### src/rtl/if_id_fetch_stage.sv
// Instruction-fetch stage: owns the PC, drives the instruction-memory address and
// registers the fetched word and its PC into IF/ID, squashing it on EX redirects.
module if_id_fetch_stage #(
    parameter logic [31:0] RESET_PC  = 32'h0000_0000,
    parameter logic [31:0] NOP_INSTR = 32'h0000_0013,
    parameter int          CNT_W     = 32
) (
    input  logic             clk,
    input  logic             reset_n,
    input  logic             pc_enable,
    input  logic             load_enable,
    input  logic             redirect,
    input  logic [31:0]      redirect_target,
    output logic [31:0]      imem_addr,
    input  logic [31:0]      imem_data,
    output logic [31:0]      if_id_instruction,
    output logic [31:0]      if_id_pc,
    output logic             if_id_valid,
    output logic [CNT_W-1:0] fetch_count
);

    localparam logic [0:0] ST_BOOT = 1'b0;
    localparam logic [0:0] ST_RUN  = 1'b1;

    logic [0:0]       state_q, state_d;
    logic [31:0]      pc_q, pc_d;
    logic [31:0]      instr_q, instr_d;
    logic [31:0]      id_pc_q, id_pc_d;
    logic             valid_q, valid_d;
    logic [CNT_W-1:0] count_q, count_d;

    always_comb begin
        state_d = ST_RUN;
        pc_d    = pc_q;
        instr_d = instr_q;
        id_pc_d = id_pc_q;
        valid_d = valid_q;
        count_d = count_q;

        if (state_q == ST_RUN) begin
            // A resolved branch in EX outranks any stall: the younger ID word is squashed.
            if (redirect) begin
                pc_d    = redirect_target & 32'hFFFF_FFFC;
                instr_d = NOP_INSTR;
                id_pc_d = pc_q;
                valid_d = 1'b0;
            end else begin
                if (pc_enable) begin
                    pc_d = pc_q + 32'd4;
                end
                if (load_enable) begin
                    instr_d = imem_data;
                    id_pc_d = pc_q;
                    valid_d = 1'b1;
                    count_d = count_q + CNT_W'(1);
                end
            end
        end
    end

    always_ff @(posedge clk or negedge reset_n) begin
        if (!reset_n) begin
            state_q <= ST_BOOT;
            pc_q    <= RESET_PC;
            instr_q <= NOP_INSTR;
            id_pc_q <= RESET_PC;
            valid_q <= 1'b0;
            count_q <= '0;
        end else begin
            state_q <= state_d;
            pc_q    <= pc_d;
            instr_q <= instr_d;
            id_pc_q <= id_pc_d;
            valid_q <= valid_d;
            count_q <= count_d;
        end
    end

    assign imem_addr         = pc_q;
    assign if_id_instruction = instr_q;
    assign if_id_pc          = id_pc_q;
    assign if_id_valid       = valid_q;
    assign fetch_count       = count_q;

endmodule

### config.mk
export PLATFORM = asap7
export DESIGN_NAME = if_id_fetch_stage
export DESIGN_NICKNAME = d
export VERILOG_FILES = /design/src/rtl/if_id_fetch_stage.sv
export SDC_FILE = /design/constraint.sdc
export NUM_CORES = 1
export LEC_CHECK = 0
export BUFFER_PORTS_ARGS = -buffer_cell BUFx4_ASAP7_75t_R
export CORE_UTILIZATION = 49
export CORNER = TC
export DETAILED_ROUTE_END_ITERATION = 8
export PLACE_DENSITY = 0.8
export SLEW_MARGIN = 20
export SYNTH_ARGS = -nofsm -noshare
export SYNTH_HDL_FRONTEND = slang
export SYNTH_SLANG_ARGS = --single-unit
export TNS_END_PERCENT = 5
### constraint.sdc
# times in ps, capacitances in fF
create_clock -name clk -period 320 [get_ports clk]
set_input_delay 64 -clock clk [delete_from_list [all_inputs] [get_ports clk]]
set_output_delay 64 -clock clk [all_outputs]
set_load 1 [all_outputs]
# Word-level counts from Yosys, hierarchy flattened
# Cells that the tools add are included.
[op_classes] n_addsub=2 mux=8 bitwise_logic=1 reduce_logical=5
[ops] operator="2-to-1 mux 32 bit" count=6
[ops] operator="adder 32 x 1 -> 32 bit (second input constant)" count=1
[ops] operator="adder 32 x 3 -> 32 bit (second input constant)" count=1
[ops] operator="AND reduction 2 bit" count=2
[ops] operator="nonzero test 2 bit" count=2
[ops] operator="AND reduction 3 bit" count=1
[ops] operator="2-to-1 mux 1 bit" count=2
[ops] operator="NOT 1 bit" count=1
[totals] register_bits=130 inputBits=69 out_inout_bits=129 wordCells=22

# Logic depth before layout (Yosys ltp)
[depth] word_depth=3 ltp_mapped=7 mapped_depth_nobuf=5

# Least setup slack after synthesis
# No wires, ideal clock.
[synth_path] path_kind="register to register" start="register pc_q[3] (netlist: imem_addr[3])" end="register pc_q[31] (netlist: imem_addr[31])" setup_time_ps=8.5 t_arrival_ps=305.1 t_required_ps=311.5 slack_ps=6.4 path_stages_with_launch=7 n_path_buf=1 synth_period_minus_slack_ps=313.6 path_cell_list="DFFASRHQNx1 -> OR4x1 -> BUFx6f -> OR3x2 -> OR4x1 -> OR3x1 -> OA211x2"
[synth_via] elab_chain_cells=3
[synth_rtl] item="from (decl)" line_no="26" rtl="logic [31:0] pc_q, pc_d;"
[synth_rtl] item="from (signal assigned)" line_no="71" rtl="pc_q <= pc_d;"
[synth_rtl] item="adder 32 x 3 -> 32 bit" line_no="49" rtl="pc_d = pc_q + 32'd4;"
[synth_rtl] item="2-to-1 mux 32 bit" line_no="48" rtl="if (pc_enable) begin"
[synth_rtl] item="2-to-1 mux 32 bit" line_no="42" rtl="if (redirect) begin"
# No other way between the ends. The select of a mux whose other input is x is not followed.
# A chain may end at the register's enable or synchronous reset.

# Final worst setup path
[layout_path] start="register count_q[3] (netlist: fetch_count[3])" end="register count_q[30] (netlist: fetch_count[30])"
[layout_via] elab_chain_cells=1
[layout_rtl] item="from (decl)" line_no="30" rtl="logic [CNT_W-1:0] count_q, count_d;"
[layout_rtl] item="from (signal assigned)" line_no="75" rtl="count_q <= count_d;"
[layout_rtl] item="adder 32 x 1 -> 32 bit" line_no="55" rtl="count_d = count_q + CNT_W'(1);"
# No other way between the ends.

==> key figures <==
Routing
  • Via-per-instance ratio: 6.61
  • Final wirelength: 2190 um
  • Drt pass-1 iters: 4
  • Via total after detailed routing: between 7,000 and 8,000
  • Avg WL per Cell: around 2.0 um
  • DRC: 0
  • Iteration-0 DRC count of the detailed router: approximately 200
  • Post-route ant nets: 0

Worst hold path
  • Hold Crit Start: imem_data[5]
  • Hold endpoint: if_id_instruction[5]$_DFFE_PN0P_
  • Worst hold stages: 2
  • Hold/Removal Path Class: primary input to flip-flop

Clock tree
  • Htree depth: 4
  • Clock latency on the worst-skew pair: ~84 ps
  • Max Buffers Root-to-Sink: 2
  • Reg clk slew, reported paths: 16 ps
  • TritonCTS clock tree: built
  • Clock sink count: 126
  • CTS root buffer: BUFx4
  • CTS Buf Count: 17

Global routing
  • Vias in the first global route: 6,922
  • Gr ovfl total: 0
  • Global-route wire length before repair: 3420 um
  • Largest net degree at the start of global routing: between 50 and 60
  • GRT Total Usage: between 10% and 20%

Setup path
  • Critical path data arrival time: approximately 380 ps
  • CP Max Fanout: 9
  • R2r startpoint: fetch_count[3]$_DFFE_PN0P_
  • FF-to-FF End: fetch_count[30]$_DFFE_PN0P_
  • Worst setup EP type: flip-flop
  • CP startpoint kind: flip-flop
  • Crit-path slowest cell: DFFASRHQNx1
  • Critical path class: flip-flop to flip-flop
  • Delay-heaviest family, CP: simple AND/OR/NAND/NOR gates
  • Critical path's most frequent cell: OR4x1
  • FF-to-FF setup slack: 5 ps
  • R2r worst-path depth: 5
  • Crit path required time: 384 ps
  • Crit-path cells: OR3x1, OR4x1, OR3x2, OR4x1, XNOR2x2
  • Worst path max stage delay: 63 ps
  • WP buf/inv: 0

Synthesis
  • Flops & latches, synth: 126
  • Synth Instances: ~650
  • Post-synthesis sequential area ratio: 51.0%
  • Yosys warnings: 1
  • Top_reg_cell synth: DFFASRHQNx1
  • Async S/R FF share, synth: between 90% and 100%
  • Synthesized area per cell: roughly 0.14 um^2
  • Yosys cell types: 30
  • Post-Syn Area: 93.6 um^2

Timing
  • Worst Skew: 5.45 ps
  • Total negative setup slack: 0 ps
  • Final hold vios: 0
  • Final min period: 315 ps
  • Final period util: 98.3%
  • Final Setup Violations: 0
  • Worst-Margin Slew: 160 ps
  • Slew Limit Headroom: 50.1%
  • Max Clock Freq: about 3.2 GHz
  • Max Slew Vio Count: 0
  • RSZ-0062 raised after global routing: false

Final layout
  • Share of cells above drive strength 1: a little under two fifths
  • Commonest non-fill, non-tap cells in the layout: BUFx4, INVx1, TIEHIx1
  • Fin util: 69.5%
  • Final #Nets: ~1,100
  • Ant. Diodes: 0
  • Commonest non-fill, non-tap cell in the layout: BUFx4
  • Area Growth Syn to Fin: 37.9%

Die
  • Die ar.: 250 um^2
  • Die Y: 15.8 um
  • Ports: 198
  • Die X: 15.8 um
  • # rows: 50
  • Initial Util: 50.4%
  • Core area: 186 um^2

Placement
  • PortBufs: 191
  • GPL Wtd Cong: 0.580
  • HPWL Detailed: 1670 um

Run
  • Max-Cap Viols: 0

Pwr
  • Reg power frac: 35.4%
  • Power Internal: 0.929 mW
  • Maximum vdd drop: approximately 4300 uV
  • LEAKAGE: 95.3 nW
  • Psw: 0.434 mW
  • P per Cell Area: 10,600 nW/um^2
  • Clock power share: 34.7%
  • Comb power frac: 30.0%
  • Switching part of the total: between 30% and 40%

Outcome
  • Status: finished clean
[Yosys cell counts (4+ instances only)]
master	number	area [um^2]
OA22x2	5	0.729
OR2x2	12	1.05
AOI21x1	5	0.583
INVx1	139	6.08
AO32x1	27	3.15
NOR2x1	9	0.787
NAND2x1	41	3.59
AND3x1	6	0.525
OR3x1	31	2.71
AOI22x1	4	0.583
OAI21x1	9	1.05
AO22x1	18	2.36
OA21x2	45	4.59
BUFx3	4	0.350
OR4x1	37	3.78
AND2x2	8	0.700
DFFASRHQNx1	126	47.8
XNOR2x2	27	4.33
AO21x1	30	2.62
BUFx2	36	2.62
OA211x2	6	0.700
OR5x1	12	1.40
[power by group through the flow]
stage / combinational, mW / clock (mW) / sequential (mW)
finish: 0.408 / 0.473 / 0.482
global route: 0.429 / 0.490 / 0.485
CTS: 0.410 / 0.474 / 0.482
detailed placement: 0.408 / 0 / 0.490
global placement: 0.406 / 0 / 0.489
floorplan: 0.202 / 0 / 0.500
[metal layers]
layer | up-vias | wire (um) | part of all wire [%] | global-route usage [%]
M2 | 3952 | 741 | 34 | 23.5
M6 | 0 | 0 | 0 | 0
M7 | - | 0 | 0 | 0
M4 | 114 | 362 | 17 | 6.93
M1 | 2756 | - | - | -
M5 | 2 | 98 | 4.5 | 3.11
M3 | 577 | 983 | 45 | 19.8
[state kept, by name (all words and copies together), names as in the netlist]
| register | count |
|---|---|
| if_id_pc | 30 |
| fetch_count | 32 |
| imem_addr | 30 |
| state_q | 1 |
| if_id_instruction | 32 |
| if_id_valid | 1 |
[repair_timing]
action                                 4_1_cts  5_1_grt
hold buffers                                 1        0
setup endpoints to repair                    2        1
pin swaps                                    0        1
endpoints found under the hold margin        1        0
setup buffers                                0        1
gates resized for setup                      2        0
[cells by family after synthesis]
kind of cell | count (synthesis) | share of synthesized area [%]
other cells | 2 | 0.0934
simple gates | 160 | 16.1
flops | 126 | 51.0
compound gates | 154 | 18.3
xor+xnor | 27 | 4.62
buf+inv | 180 | 9.83
[worst max path at each step]
stage,start,endpoint,depth (start not counted)
2_1_floorplan,imem_addr[3]$_DFFE_PN0P_,imem_addr[31]$_DFFE_PN0P_,6
3_3_place_gp,fetch_count[17]$_DFFE_PN0P_,fetch_count[28]$_DFFE_PN0P_,5
3_5_place_dp,fetch_count[17]$_DFFE_PN0P_,fetch_count[28]$_DFFE_PN0P_,5
4_1_cts,fetch_count[17]$_DFFE_PN0P_,fetch_count[28]$_DFFE_PN0P_,5
5_1_grt,fetch_count[17]$_DFFE_PN0P_,fetch_count[28]$_DFFE_PN0P_,5
6_report,fetch_count[3]$_DFFE_PN0P_,fetch_count[30]$_DFFE_PN0P_,5
[per-stage QoR]
step           hold WS, ps  worst slack (ps)  instances  cell area [um^2]  power (mW)
2_1_floorplan         37.3              6.38        778              99.3       0.701
3_3_place_gp          67.6              10.3       1085               124       0.894
3_5_place_dp          68.1              5.53       1085               124       0.898
4_1_cts               4.96              3.73       1118               129        1.37
5_1_grt              0.450              1.60       1119               129        1.40
6_report              5.84              5.28       1119               129        1.36
[final cells by class]
type,instances,area [um^2]
fillers,973,56.7
inverters,139,6.09
multi-input cells,341,36.6
clock inverters,14,1.56
tie cells,131,5.73
clock buffers,18,3.54
well taps,100,2.92
flip-flops and latches,126,47.8
repair buffers,250,24.9
(Power assumes the default switching activity.)
